### src/rtl/tohost_pkg.sv
// ============================================================================
// Module  : tohost_pkg
// Brief   : Shared state encoding and default host-register addresses.
// Revision: 1.0
// ============================================================================
`default_nettype none

package tohost_pkg;

    typedef enum logic [2:0] {
        ST_IDLE    = 3'd0,
        ST_RUN     = 3'd1,
        ST_PASS    = 3'd2,
        ST_FAIL    = 3'd3,
        ST_TIMEOUT = 3'd4
    } state_t;

    localparam logic [31:0] c_TOHOST_ADDR_DFLT   = 32'h8000_1000;
    localparam logic [31:0] c_FROMHOST_ADDR_DFLT = 32'h8000_1040;

    function automatic logic is_terminal(input state_t s);
        return (s == ST_PASS) || (s == ST_FAIL) || (s == ST_TIMEOUT);
    endfunction

endpackage

`default_nettype wire

### src/rtl/host_reg.sv
// ============================================================================
// Module  : host_reg
// Brief   : 32-bit byte-enabled register with synchronous reset.
// Revision: 1.0
// ============================================================================
`default_nettype none

module host_reg (
    input  logic        clk,
    input  logic        rst,
    input  logic [3:0]  byte_en,
    input  logic [31:0] wdata,
    output logic [31:0] q
);

    always_ff @(posedge clk) begin
        if (rst) begin
            q <= 32'd0;
        end else begin
            for (int b = 0; b < 4; b++) begin
                if (byte_en[b]) begin
                    q[8*b +: 8] <= wdata[8*b +: 8];
                end
            end
        end
    end

endmodule

`default_nettype wire

### src/rtl/tohost_monitor.sv
// ============================================================================
// Module  : tohost_monitor
// Brief   : riscv-tests tohost/fromhost mailbox with PASS/FAIL/TIMEOUT FSM.
// Revision: 1.0
// ============================================================================
`default_nettype none

module tohost_monitor
    import tohost_pkg::*;
#(
    parameter logic [31:0] TOHOST_ADDR   = c_TOHOST_ADDR_DFLT,
    parameter logic [31:0] FROMHOST_ADDR = c_FROMHOST_ADDR_DFLT,
    parameter int unsigned MAX_TICKS     = 100000
) (
    input  logic        clk_i,
    input  logic        rst_i,
    input  logic [31:0] dmem_addr_i,
    input  logic        dmem_read_i,
    input  logic [3:0]  dmem_wsel_byte_i,
    input  logic [31:0] dmem_wdata_i,
    output logic [31:0] dmem_rdata_o,
    output logic        hit_o,
    output logic        done_o,
    output logic        pass_o,
    output logic        timeout_o,
    output logic [30:0] fail_code_o,
    output logic [31:0] cycle_count_o
);

    localparam logic [31:0] c_TIMEOUT_AT = MAX_TICKS - 1;

    logic        w_sel_to;
    logic        w_sel_from;
    logic        w_write;
    logic [3:0]  w_to_be;
    logic [3:0]  w_from_be;
    logic [31:0] r_tohost;
    logic [31:0] r_fromhost;
    logic [31:0] r_rdata;
    logic        r_eval_pending;
    state_t      r_state;
    state_t      w_next_state;
    logic        w_eval;
    logic        w_capture_fail;
    logic [31:0] r_cycle_count;
    logic [30:0] r_fail_code;
    logic        r_done;
    logic        r_pass;
    logic        r_timeout;
    logic        w_unused_addr_lsb;

    // Word decode: byte offset within the word does not matter.
    assign w_sel_to          = (dmem_addr_i[31:2] == TOHOST_ADDR[31:2]);
    assign w_sel_from        = (dmem_addr_i[31:2] == FROMHOST_ADDR[31:2]);
    assign w_unused_addr_lsb = ^dmem_addr_i[1:0];
    assign w_write           = |dmem_wsel_byte_i;
    assign hit_o             = (w_sel_to | w_sel_from) & (dmem_read_i | w_write);
    assign w_to_be           = w_sel_to   ? dmem_wsel_byte_i : 4'b0000;
    assign w_from_be         = w_sel_from ? dmem_wsel_byte_i : 4'b0000;

    host_reg u_tohost (
        .clk     (clk_i),
        .rst     (rst_i),
        .byte_en (w_to_be),
        .wdata   (dmem_wdata_i),
        .q       (r_tohost)
    );

    host_reg u_fromhost (
        .clk     (clk_i),
        .rst     (rst_i),
        .byte_en (w_from_be),
        .wdata   (dmem_wdata_i),
        .q       (r_fromhost)
    );

    // Reads sample the register before this cycle's write lands.
    always_ff @(posedge clk_i) begin
        if (rst_i) begin
            r_rdata        <= 32'd0;
            r_eval_pending <= 1'b0;
        end else begin
            r_eval_pending <= |w_to_be;
            if (dmem_read_i && w_sel_to) begin
                r_rdata <= r_tohost;
            end else if (dmem_read_i && w_sel_from) begin
                r_rdata <= r_fromhost;
            end else begin
                r_rdata <= 32'd0;
            end
        end
    end

    assign w_eval = (r_state == ST_RUN) && r_eval_pending;

    always_comb begin
        w_next_state   = r_state;
        w_capture_fail = 1'b0;
        case (r_state)
            ST_IDLE: w_next_state = ST_RUN;
            ST_RUN: begin
                if (w_eval && (r_tohost == 32'd1)) begin
                    w_next_state = ST_PASS;
                end else if (w_eval && r_tohost[0]) begin
                    w_next_state   = ST_FAIL;
                    w_capture_fail = 1'b1;
                end else if (r_cycle_count == c_TIMEOUT_AT) begin
                    w_next_state = ST_TIMEOUT;
                end
            end
            default: w_next_state = r_state;
        endcase
    end

    // The counter only advances on cycles that remain in RUN, so it freezes
    // on the value seen when the terminating decision was made.
    always_ff @(posedge clk_i) begin
        if (rst_i) begin
            r_state       <= ST_IDLE;
            r_cycle_count <= 32'd0;
            r_fail_code   <= 31'd0;
            r_done        <= 1'b0;
            r_pass        <= 1'b0;
            r_timeout     <= 1'b0;
        end else begin
            r_state <= w_next_state;
            if (w_capture_fail) begin
                r_fail_code <= r_tohost[31:1];
            end
            if ((r_state == ST_RUN) && (w_next_state == ST_RUN) &&
                (r_cycle_count != 32'hFFFF_FFFF)) begin
                r_cycle_count <= r_cycle_count + 32'd1;
            end
            r_done    <= is_terminal(w_next_state);
            r_pass    <= (w_next_state == ST_PASS);
            r_timeout <= (w_next_state == ST_TIMEOUT);
        end
    end

    assign dmem_rdata_o  = r_rdata;
    assign done_o        = r_done;
    assign pass_o        = r_pass;
    assign timeout_o     = r_timeout;
    assign fail_code_o   = r_fail_code;
    assign cycle_count_o = r_cycle_count;

endmodule

`default_nettype wire

### config.mk
export PLATFORM = asap7
export DESIGN_NAME = tohost_monitor
export DESIGN_NICKNAME = d
export VERILOG_FILES = /design/src/rtl/tohost_pkg.sv /design/src/rtl/host_reg.sv /design/src/rtl/tohost_monitor.sv
export SDC_FILE = /design/constraint.sdc
export NUM_CORES = 1
export LEC_CHECK = 0
export ABC_AREA = 1
export BUFFER_PORTS_ARGS = -buffer_cell BUFx4_ASAP7_75t_R
export CAP_MARGIN = 0
export CORE_ASPECT_RATIO = 0.5
export CORE_UTILIZATION = 49
export CORNER = TC
export CTS_CLUSTER_DIAMETER = 8
export DETAILED_ROUTE_END_ITERATION = 10
export MAX_ROUTING_LAYER = M5
export PLACE_DENSITY = 0.72
export SETUP_SLACK_MARGIN = 40.0
export SLEW_MARGIN = 30
export SYNTH_ARGS = -nofsm -noshare
export SYNTH_HDL_FRONTEND = slang
export SYNTH_SLANG_ARGS = --single-unit
### constraint.sdc
# times in ps, capacitances in fF
create_clock -name clk_i -period 430 [get_ports clk_i]
set_clock_uncertainty 5 [all_clocks]
set_input_delay 0 -clock clk_i [delete_from_list [all_inputs] [get_ports clk_i]]
set_output_delay 0 -clock clk_i [all_outputs]
set_load 2 [all_outputs]
==> results of run 1 <==
==> cell families (layout without fill, tap and decap cells) <==
family,after synthesis,after routing
xor+xnor,28,28
compound gates,170,170
simple gates,453,453
buf+inv,232,587
flops,166,166
==> repair_timing <==
item,CTS,global route
gates resized for setup,0,1
hold buffers,190,0
setup buffers,0,0
endpoints found under the setup margin,0,12
endpoints found under the hold margin,84,0
==> flip-flops by register name, summed over array words and instances (netlist names) <==
| name | flops |
|---|---|
| u_fromhost.q | 32 |
| r_state | 3 |
| timeout_o | 1 |
| cycle_count_o | 32 |
| r_eval_pending | 1 |
| u_tohost.q | 32 |
| dmem_rdata_o | 32 |
| pass_o | 1 |
| done_o | 1 |
| fail_code_o | 31 |
==> where the power goes <==
part	internal, mW	switching [mW]	leakage, nW
combinational	0.0354	0.0382	130
sequential	0.462	0.00105	36.4
clock	0.342	0.212	11.6
total	0.839	0.252	178
==> synthesized netlist by cell type <==
cell,n
NAND3x2,2
OA21x2,36
DFFHQNx1,166
OAI21x1,6
BUFx2,38
AND3x1,73
AND2x2,12
NAND3x1,8
AND5x1,1
NOR2x2,12
BUFx3,3
OR5x1,1
XOR2x2,28
INVx1,173
AND4x1,2
INVx2,15
NOR3x1,5
NOR2x1,44
AOI21x1,97
OR4x1,9
NAND2x1,275
OR3x1,8
OR2x2,1
OA211x2,31
BUFx12f,3
==> worst paths after layout <==
path	startpoint	to	slack [ps]	cells after the start
setup / recovery	cycle_count_o[0]	cycle_count_o[6]	60	11
hold / removal	rst_i	cycle_count_o[20]	0.4	5
setup reg to reg	cycle_count_o[0]	cycle_count_o[6]	60	11
hold reg to reg	cycle_count_o[31]	cycle_count_o[31]	53	1
==> worst register-to-register path: cells and delay by family (launching register included) <==
kind | cells | stage delay, ps
and+or+nand+nor | 7 | 162
AOI/OAI and AO/OA | 2 | 50
DFF | 1 | 69
buffers and inverters | 2 | 65
==> through the flow <==
| stage | worst slack, ps | cell area (µm²) | total power, mW |
|---|---|---|---|
| after floorplan | 90.7 | 126 | 0.510 |
| after global placement | 58.8 | 143 | 0.530 |
| after detailed placement | 57.0 | 143 | 0.532 |
| after CTS | 53.7 | 165 | 1.09 |
| after global routing | 43.6 | 166 | 1.11 |
| final | 60.2 | 166 | 1.09 |
==> layer usage <==
metal / part of all wire / vias up
M2: 0.39 / 5056
M6: 0 / 0
M4: 0.067 / 156
M1: - / 3933
M3: 0.50 / 452
M7: 0 / -
M5: 0.043 / 0
==> area by class of cell <==
cell class | count | area, µm²
clock inverters | 9 | 1.34
well taps | 82 | 2.39
fillers | 1224 | 85.4
multi-input cells | 651 | 65.7
flip-flops and latches | 166 | 48.4
inverters | 188 | 8.46
repair buffers | 367 | 32.6
clock buffers | 23 | 6.69
==> results.ini, run 1 <==
[run_status]
status=completed

[timing]
max_freq_mhz=2700
fin_hold_ws_ps=0.415
worstMarginPinSlew_ps=155
finalSetupTns_ps=0
final_hold_viol_count=0
min_period_over_period=0.860
rsz0062_at_grt=no
drv_slew=0
setup_viol=0
post-route-min-period_ps=370
relSlewSlack=0.517

[final_layout]
n_antenna_cell=0
drive_gt1_frac=0.383
final_cell_count_no_fill=1486
most-common-layout-cells=275 x NAND2x1, 191 x BUFx2, 172 x INVx1
synthToLayoutAreaGrowth_pct=31.1
layout.nets=1462
final_common_cell=NAND2x1
fin_util=0.660

[synthesis]
synth-seq-cells=166
ys_types=25
yosys.area.top_type=DFFHQNx1
synth-simple-area-share=0.332
synthCells=1049
yosysSeqAreaShare=0.383
syn_area_per_cell_um2=0.120
synth_xor_xnor_area_share=0.0355
syn_area_um2=126
yosys_warnings=1
syn-num-nets=1120
synth_compound_area_frac=0.153
synthAdderAreaFrac=0
yosysTopAreaCellShare=0.383
yosys-top-cells-area=DFFHQNx1 38%, NAND2x1 19%, AOI21x1 9.0%
synth_comb_area_leader=simple AND/OR/NAND/NOR gates

[floorplanning]
die_h_um=13.4
core_um2=251
die_w_um=24.7
start_util=0.503
rows=41
ios=170
fp.dieArea_um2=330

[clock_tree]
cts_tree=done
root_buffer=BUFx8
numCtsBuffers=17
clkTransAtPathRegs_ps=14
clock_path_buffers=2
htreeDepth=4
clkLatencyLatePin_ps=81
cts_sinks=166

[grt]
grt_pass1_wl_um=4400
grt.m4_usage=0.0288
grt_max_degree=66
top_usage_layer=M2
grt_overflow=0
grtUsagem3=0.214
grt_pass1_vias=9418
grt_use_m2=0.222
grt_usage=0.134

[worst_setup_path]
worstPathArrival_ps=426
crit_chain=NOR2x2, NAND3x2, INVx1, NAND3x1, NOR2x1, OAI21x1, NAND2x1, NOR2x2, BUFx3, NAND2x1, AOI21x1
crit_type=reg -> reg
crit_family=simple AND/OR/NAND/NOR gates
crit_required_ps=486
worst_setup_path_start_kind=flip-flop
crit_path_top_delay_cell=DFFHQNx2
critPathMaxStageDelay_ps=69
cp_max_fo=17
crit_path_end_kind=flip-flop
cp_num_buf_inv=2

[power_and_ir_drop]
leakage_nw=178
peakVddDrop_uv=3230
power.density_nw_per_um2=6580

[route]
drt_pass1_iterations=4
routed_wirelength_um=2700
wl_m3_um=1350
dr_total_vias=9597
initialDrtViolationCount=192
wl_m2_um=1050
viasPerCell=6.46
m4WireLength_um=182
drcViolationCount=0
antenna_left=0
wl_per_cell_um=1.82

[placement]
port_buffers=167
finalWeightedCongestion=0.602
dp_cells=1262
hpwl_um=1810

[min_path]
holdCritPathClass=in -> reg

[job]
maxCapViolations=0

No activity file was read; power rests on OpenSTA's default activity.
==> run 2, diff against run 1 <==
--- a/config.mk
+++ b/config.mk
@@ -13,6 +13,7 @@
 export CORNER = TC
 export CTS_CLUSTER_DIAMETER = 8
 export DETAILED_ROUTE_END_ITERATION = 10
+export HOLD_SLACK_MARGIN = 8.0
 export MAX_ROUTING_LAYER = M5
 export PLACE_DENSITY = 0.72
 export SETUP_SLACK_MARGIN = 40.0
==> run 2 against run 1 <==
- critical endpoint is now cycle_count_o[19]
- core utilization increased by 1.5 points
- via count increased by 3.9%
- sequential share of layout area shrank 0.66 points
- wire length up 4.4%
- global-route usage increased by 0.54 points
- count of clock-buffer cells in the layout stayed put
- register-to-register slack got worse by 8 ps
- clock power is essentially flat
- largest power group unchanged
- fmax is 2.1% lower
- combinational power grew 7.2%
- setup slack got worse by 7.9 ps
==> results.ini, run 2 (synthesized netlist as in run 1, its figures left out) <==
[run_status]
status=completed  ; unchanged

[power_and_ir_drop]
switching_share=0.231  ; about the same
p_int_mw=0.843  ; was 0.839 mW
p_clk_frac=0.506  ; was 0.508
p_comb_frac=0.072  ; was 0.068
seqPwrFrac=0.422  ; was 0.424
leakage_nw=183  ; was 178 nW
power.density_nw_per_um2=6470  ; was 6580 nW/µm²
peakVddDrop_uv=3400  ; was 3230 µV
p_sw_mw=0.254  ; was 0.252 mW

[job]
maxCapViolations=0  ; unchanged

[placement]
place_ws_ps=57.0  ; unchanged
port_buffers=167  ; unchanged
hpwl_um=1810  ; unchanged
finalWeightedCongestion=0.602  ; unchanged
dp_cells=1262  ; unchanged

[worst_setup_path]
crit_chain=NOR2x2, NAND3x2, NOR2x2, NAND3x2, NOR2x2, NAND2x1, INVx1, NOR2x2, BUFx4f, NAND2x1, AOI21x1, BUFx2  ; was NOR2x2, NAND3x2, INVx1, NAND3x1, NOR2x1, OAI21x1, NAND2x1, NOR2x2, BUFx3, NAND2x1, AOI21x1
crit_type=reg -> reg  ; unchanged
cp_num_buf_inv=3  ; was 2
cp.depth=12  ; was 11
crit_required_ps=492  ; was 486 ps
crit_path_top_delay_cell=DFFHQNx2  ; unchanged
critPathMaxStageDelay_ps=69  ; about the same
worstPathArrival_ps=440  ; was 426 ps
cp_max_fo=15  ; was 17
reg2reg_depth=12  ; was 11
path_common_cell=NOR2x2
reg2reg_from=cycle_count_o[0]  ; unchanged
critical_path.startpoint=cycle_count_o[0]  ; unchanged
crit_family=simple AND/OR/NAND/NOR gates  ; unchanged
crit_path_end_kind=flip-flop  ; unchanged
worst_setup_path_start_kind=flip-flop  ; unchanged

[clock_tree]
cts_tree=done  ; unchanged
root_buffer=BUFx8  ; unchanged
htreeDepth=4  ; unchanged
clock_path_buffers=2  ; unchanged
cts.repair_timing.setup_buffer_count=0  ; unchanged
clkLatencyLatePin_ps=81  ; about the same
cts_sinks=166  ; unchanged
numCtsBuffers=17  ; unchanged
clkTransAtPathRegs_ps=15  ; was 14 ps

[route]
initialDrtViolationCount=176  ; was 192
viasPerCell=6.49  ; was 6.46
drt_pass1_iterations=4  ; unchanged
drcViolationCount=0  ; unchanged
antenna_left=0  ; unchanged
wl_per_cell_um=1.83  ; was 1.82 µm
routed_wirelength_um=2820  ; was 2700 µm
dr_total_vias=9976  ; was 9597

[final_layout]
multi_input_area_um2=65.7  ; unchanged
fillers=1215  ; was 1224
layout.nets=1514  ; was 1462
final_common_cell=NAND2x1  ; unchanged
most-common-layout-cells=275 x NAND2x1, 243 x BUFx2, 172 x INVx1  ; was 275 x NAND2x1, 191 x BUFx2, 172 x INVx1
drive_gt1_frac=0.405  ; was 0.383
regArea_um2=48.4  ; unchanged
n_antenna_cell=0  ; unchanged
final_cell_count_no_fill=1538  ; was 1486
synthToLayoutAreaGrowth_pct=34.1  ; was 31.1%

[grt]
grt_pass1_vias=9771  ; was 9418
grt_max_degree=66  ; unchanged
grt_overflow=0  ; unchanged
grt_usage=0.139  ; was 0.134
grt_pass1_wl_um=4580  ; was 4400 µm

[timing]
setup_viol=0  ; unchanged
worstMarginPinSlew_ps=159  ; was 155 ps
rsz0062_at_grt=no  ; unchanged
finalSetupTns_ps=0  ; unchanged
post-route-min-period_ps=378  ; was 370 ps
relSlewSlack=0.504  ; was 0.517
min_period_over_period=0.878  ; was 0.860
worst_slack_ps=52.3  ; was 60.2 ps
fin_hold_ws_ps=11.3  ; was 0.415 ps
max_freq_mhz=2650  ; was 2700 MHz
final_hold_viol_count=0  ; unchanged
drv_slew=0  ; unchanged

[min_path]
hold_depth=3  ; was 5
min_from=dmem_read_i  ; was rst_i
holdCritPathClass=in -> reg  ; unchanged

[floorplanning]
start_util=0.503  ; unchanged
rows=41  ; unchanged
die_h_um=13.4  ; unchanged
fp.dieArea_um2=330  ; unchanged
die_w_um=24.7  ; unchanged
ios=170  ; unchanged
core_um2=251  ; unchanged

run 2: cell count changes in the layout (fill, tap and decap cells not counted):
cell / previous run / this run
BUFx4f: 2 / 3
BUFx2: 191 / 243
BUFx3: 4 / 3
run 2: worst reg2reg max path, delay by kind of cell (launching register included):
family,cells,stage delay (ps)
flops,1,69
simple gates,8,200
compound gates,1,14
buf+inv,3,75
run 2: what timing repair did:
action,4_1_cts,5_1_grt
setup endpoints to repair,0,13
resized for setup,0,2
hold buffers,242,0
endpoints found under the hold margin,85,0
run 2: path summary, 6_finish.rpt:
path              slack, ps           endpoint
hold / removal           11    dmem_rdata_o[6]
hold reg to reg          53  cycle_count_o[31]
setup / recovery         52  cycle_count_o[19]
setup reg to reg         52  cycle_count_o[19]
run 2: metrics by stage:
step                instance area, µm²  utilization  total power, mW
global route                       169        0.675             1.12
detailed placement                 143        0.570            0.532
floorplan                          126            -            0.510
finish                             169        0.675             1.10
global placement                   143        0.568            0.530
CTS                                169        0.672             1.10
run 2: power by group through the flow:
stage	clock network [mW]	registers (mW)	logic (mW)
3_3_place_gp	0	0.476	0.0546
4_1_cts	0.557	0.463	0.0766
5_1_grt	0.573	0.462	0.0825
3_5_place_dp	0	0.476	0.0559
6_report	0.555	0.463	0.0791
2_1_floorplan	0	0.476	0.0344
run 2: metal layers:
layer	global-route usage	vias up	wire length, µm
M5	0.0338	0	119
M1	-	4037	-
M3	0.228	521	1430
M4	0.0291	161	206
M6	-	0	0
M2	0.227	5257	1060
M7	-	-	0
run 2: cell type report:
class	instances	area share
clock buffers	23	0.0395
clock inverters	9	0.00792
inverters	188	0.0499
multi-input cells	651	0.388
flip-flops and latches	166	0.286
well taps	82	0.0141
repair buffers	419	0.215
==> run 3, diff against run 2 <==
--- a/config.mk
+++ b/config.mk
@@ -5,7 +5,7 @@
 export SDC_FILE = /design/constraint.sdc
 export NUM_CORES = 1
 export LEC_CHECK = 0
-export ABC_AREA = 1
+export ABC_AREA = 0
 export BUFFER_PORTS_ARGS = -buffer_cell BUFx4_ASAP7_75t_R
 export CAP_MARGIN = 0
 export CORE_ASPECT_RATIO = 0.5
@@ -15,7 +15,7 @@
 export DETAILED_ROUTE_END_ITERATION = 10
 export HOLD_SLACK_MARGIN = 8.0
 export MAX_ROUTING_LAYER = M5
-export PLACE_DENSITY = 0.72
+export PLACE_DENSITY = 0.74
 export SETUP_SLACK_MARGIN = 40.0
 export SLEW_MARGIN = 30
 export SYNTH_ARGS = -nofsm -noshare
==> run 3 against run 2 <==
- final cell count shrank 21%
- synthesized area shrank 19%
- synthesized cell count shrank 28%
- die area shrank 17%
- sequential cell count is the same
- non-clock buffer count shrank 27
- critical path depth shrank 5
- fmax shrank 3.0%
- register-to-register slack lost 12 ps
- core utilization grew 1.9 points
- first-iteration DRC count grew 1.1%
- combinational power shrank 22%
- largest power group is now sequential cells
==> results.ini, run 3 <==
[timing]
post-route-min-period_ps=390  ; was 378 ps
fin_hold_ws_ps=16.2  ; was 11.3 ps
finalSetupTns_ps=0  ; unchanged
min_period_over_period=0.906  ; was 0.878
setup_viol=0  ; unchanged
final_hold_viol_count=0  ; unchanged
rsz0062_at_grt=no  ; unchanged
drv_slew=0  ; unchanged
relSlewSlack=0.421  ; was 0.504
max_freq_mhz=2570  ; was 2650 MHz
worstMarginPinSlew_ps=185  ; was 159 ps

[power_and_ir_drop]
peakVddDrop_uv=3590  ; was 3400 µV
seqPwrFrac=0.471  ; was 0.422
p_int_mw=0.763  ; was 0.843 mW
switching_share=0.217  ; was 0.231
power.density_nw_per_um2=6890  ; was 6470 nW/µm²
p_clk_frac=0.465  ; was 0.506
p_comb_frac=0.063  ; was 0.072
p_sw_mw=0.212  ; was 0.254 mW
leakage_nw=153  ; was 183 nW
fin_total_pwr_mw=0.976  ; was 1.10 mW

[worst_setup_path]
worstPathArrival_ps=455  ; was 440 ps
endpoint=fail_code_o[1]  ; was cycle_count_o[19]
r2r_slack_ps=40  ; was 52 ps
crit_path_top_delay_cell=DFFHQNx1  ; was DFFHQNx2
worst_setup_path_start_kind=flip-flop  ; unchanged
path_common_cell=AND4x1  ; was NOR2x2
cp_max_fo=62  ; was 15
crit_path_end_kind=flip-flop  ; unchanged
reg2reg_from=u_tohost.q[21]  ; was cycle_count_o[0]
crit_chain=AND4x1, AND5x1, AND4x1, NOR2x1, BUFx6f, NAND2x1, OA211x2  ; was NOR2x2, NAND3x2, NOR2x2, NAND3x2, NOR2x2, NAND2x1, INVx1, NOR2x2, BUFx4f, NAND2x1, AOI21x1, BUFx2
crit_required_ps=496  ; was 492 ps
cp.depth=7  ; was 12
r2r-end=fail_code_o[1]  ; was cycle_count_o[19]
crit_type=reg -> reg  ; unchanged
critPathMaxStageDelay_ps=74  ; was 69 ps
crit_family=simple AND/OR/NAND/NOR gates  ; unchanged
cp_num_buf_inv=1  ; was 3
reg2reg_depth=7  ; was 12
critical_path.startpoint=u_tohost.q[21]  ; was cycle_count_o[0]

[synthesis]
synthArstFlopShare=0  ; unchanged
yosysMostFrequentCell=DFFHQNx1  ; was NAND2x1
yosysSeqAreaShare=0.472  ; was 0.383
yosysTopAreaCellShare=0.472  ; was 0.383
yosys_warnings=1  ; unchanged
synth_flop_cell=DFFHQNx1  ; unchanged
syn_area_per_cell_um2=0.136  ; was 0.120 µm²
ys_types=28  ; was 25
yosys-top-cells-area=DFFHQNx1 47%, OA211x2 12%, NAND2x1 9.2%  ; was DFFHQNx1 38%, NAND2x1 19%, AOI21x1 9.0%
syn_area_um2=102  ; was 126 µm²
synth_common_cells=166 x DFFHQNx1, 111 x INVx1, 108 x NAND2x1, 106 x OA211x2, 37 x BUFx2  ; was 275 x NAND2x1, 173 x INVx1, 166 x DFFHQNx1, 97 x AOI21x1, 73 x AND3x1
syn-num-nets=826  ; was 1120
synthCells=755  ; was 1049
yosys.area.top_type=DFFHQNx1  ; unchanged
synth-seq-cells=166  ; unchanged

[clock_tree]
numCtsBuffers=17  ; unchanged
cts_tree=done  ; unchanged
clkLatencyLatePin_ps=86  ; was 81 ps
root_buffer=BUFx4  ; was BUFx8
clock_path_buffers=2  ; unchanged
htreeDepth=4  ; unchanged
clkTransAtPathRegs_ps=17  ; was 15 ps
cts_sinks=166  ; unchanged

[final_layout]
layout.nets=1192  ; was 1514
synthToLayoutAreaGrowth_pct=38.1  ; was 34.1%
drive_gt1_frac=0.519  ; was 0.405
n_antenna_cell=0  ; unchanged
most-common-layout-cells=213 x BUFx2, 168 x BUFx4, 166 x DFFHQNx1  ; was 275 x NAND2x1, 243 x BUFx2, 172 x INVx1
final_common_cell=BUFx2  ; was NAND2x1

[min_path]
hold_depth=4  ; was 3
holdCritPathClass=in -> reg  ; unchanged

[grt]
grt_usage=0.137  ; was 0.139
grt_pass1_vias=8066  ; was 9771
grt_overflow=0  ; unchanged
grt_pass1_wl_um=3790  ; was 4580 µm
grt_max_degree=81  ; was 66

[route]
dr_total_vias=8405  ; was 9976
drcViolationCount=0  ; unchanged
routed_wirelength_um=2360  ; was 2820 µm
drt_pass1_iterations=4  ; unchanged
antenna_left=0  ; unchanged
initialDrtViolationCount=178  ; was 176
wl_per_cell_um=1.95  ; was 1.83 µm
viasPerCell=6.96  ; was 6.49

[floorplanning]
core_um2=204  ; was 251 µm²
rows=37  ; was 41
die_h_um=12.2  ; was 13.4 µm
ios=170  ; unchanged
start_util=0.503  ; about the same
die_w_um=22.5  ; was 24.7 µm
fp.dieArea_um2=274  ; was 330 µm²

[run_status]
status=completed  ; unchanged

[placement]
port_buffers=167  ; unchanged
finalWeightedCongestion=0.610  ; was 0.602
hpwl_um=1540  ; was 1810 µm

[job]
maxCapViolations=0  ; unchanged

run 3: cell types whose count changed after synthesis, moves of 32 or more:
cell / previous run / this run
OA211x2: 31 / 106
INVx1: 173 / 111
AND3x1: 73 / 13
AOI21x1: 97 / 4
NAND2x1: 275 / 108
OAI22x1: 0 / 32
run 3: worst min-delay path by stage:
stage                                    from           endpoint
after floorplan               dmem_wdata_i[0]    u_fromhost.q[0]
after global placement                  rst_i  cycle_count_o[31]
after detailed placement                rst_i  cycle_count_o[31]
after CTS                         dmem_read_i   dmem_rdata_o[31]
after global routing      dmem_wsel_byte_i[1]    u_fromhost.q[9]
final                     dmem_wsel_byte_i[1]     u_tohost.q[15]
run 3: area by class of cell:
class	instances	area (µm²)
clock buffers	24	5.23
clock inverters	8	1.24
fillers	952	62.4
inverters	111	4.88
multi-input cells	433	45.8
flip-flops and latches	166	48.4
well taps	74	2.16
repair buffers	392	33.7
run 3: timing repair:
action,in CTS,in global routing
endpoints found under the hold margin,90,12
endpoints found under the setup margin,6,11
setup buffers,1,2
pin swaps,1,1
hold buffers,201,10
resized for setup,1,0
run 3: cells by family after synthesis:
logic type      count (synthesis)  share of synthesized area
compound gates                184                      0.220
buf+inv                       156                     0.0822
xor+xnor                        2                    0.00313
flops                         166                      0.472
simple gates                  247                      0.222
run 3: per-layer routing:
layer / up-vias / wire, µm / GRT usage / share of wire
M1: 3338 / - / - / -
M2: 4440 / 885 / 0.229 / 0.38
M3: 483 / 1140 / 0.213 / 0.48
M4: 144 / 190 / 0.0320 / 0.081
M5: 0 / 142 / 0.0393 / 0.060
M6: 0 / 0 / - / 0
M7: - / 0 / - / 0
run 3: power by group through the flow:
stage	combinational, mW	clock (mW)	sequential, mW
2_1_floorplan	0.0182	0	0.476
3_3_place_gp	0.0391	0	0.476
3_5_place_dp	0.0392	0	0.476
4_1_cts	0.0600	0.457	0.460
5_1_grt	0.0645	0.472	0.459
6_report	0.0618	0.454	0.460
run 3: worst reg2reg max path: stages, from the launching register on:
cell	delay (ps)
DFFHQNx1	74
AND4x1	40
AND5x1	45
AND4x1	43
NOR2x1	18
BUFx6f	32
NAND2x1	85
OA211x2	33
run 3: stage by stage:
step                cell area (µm²)  setup WS, ps  std cells  utilization
finish                          141          40.5       1208        0.694
global route                    141          40.5       1208        0.694
CTS                             141          40.3       1196        0.689
detailed placement              119          41.4        962        0.585
global placement                119          43.0        962        0.585
floorplan                       103          35.1        755            -
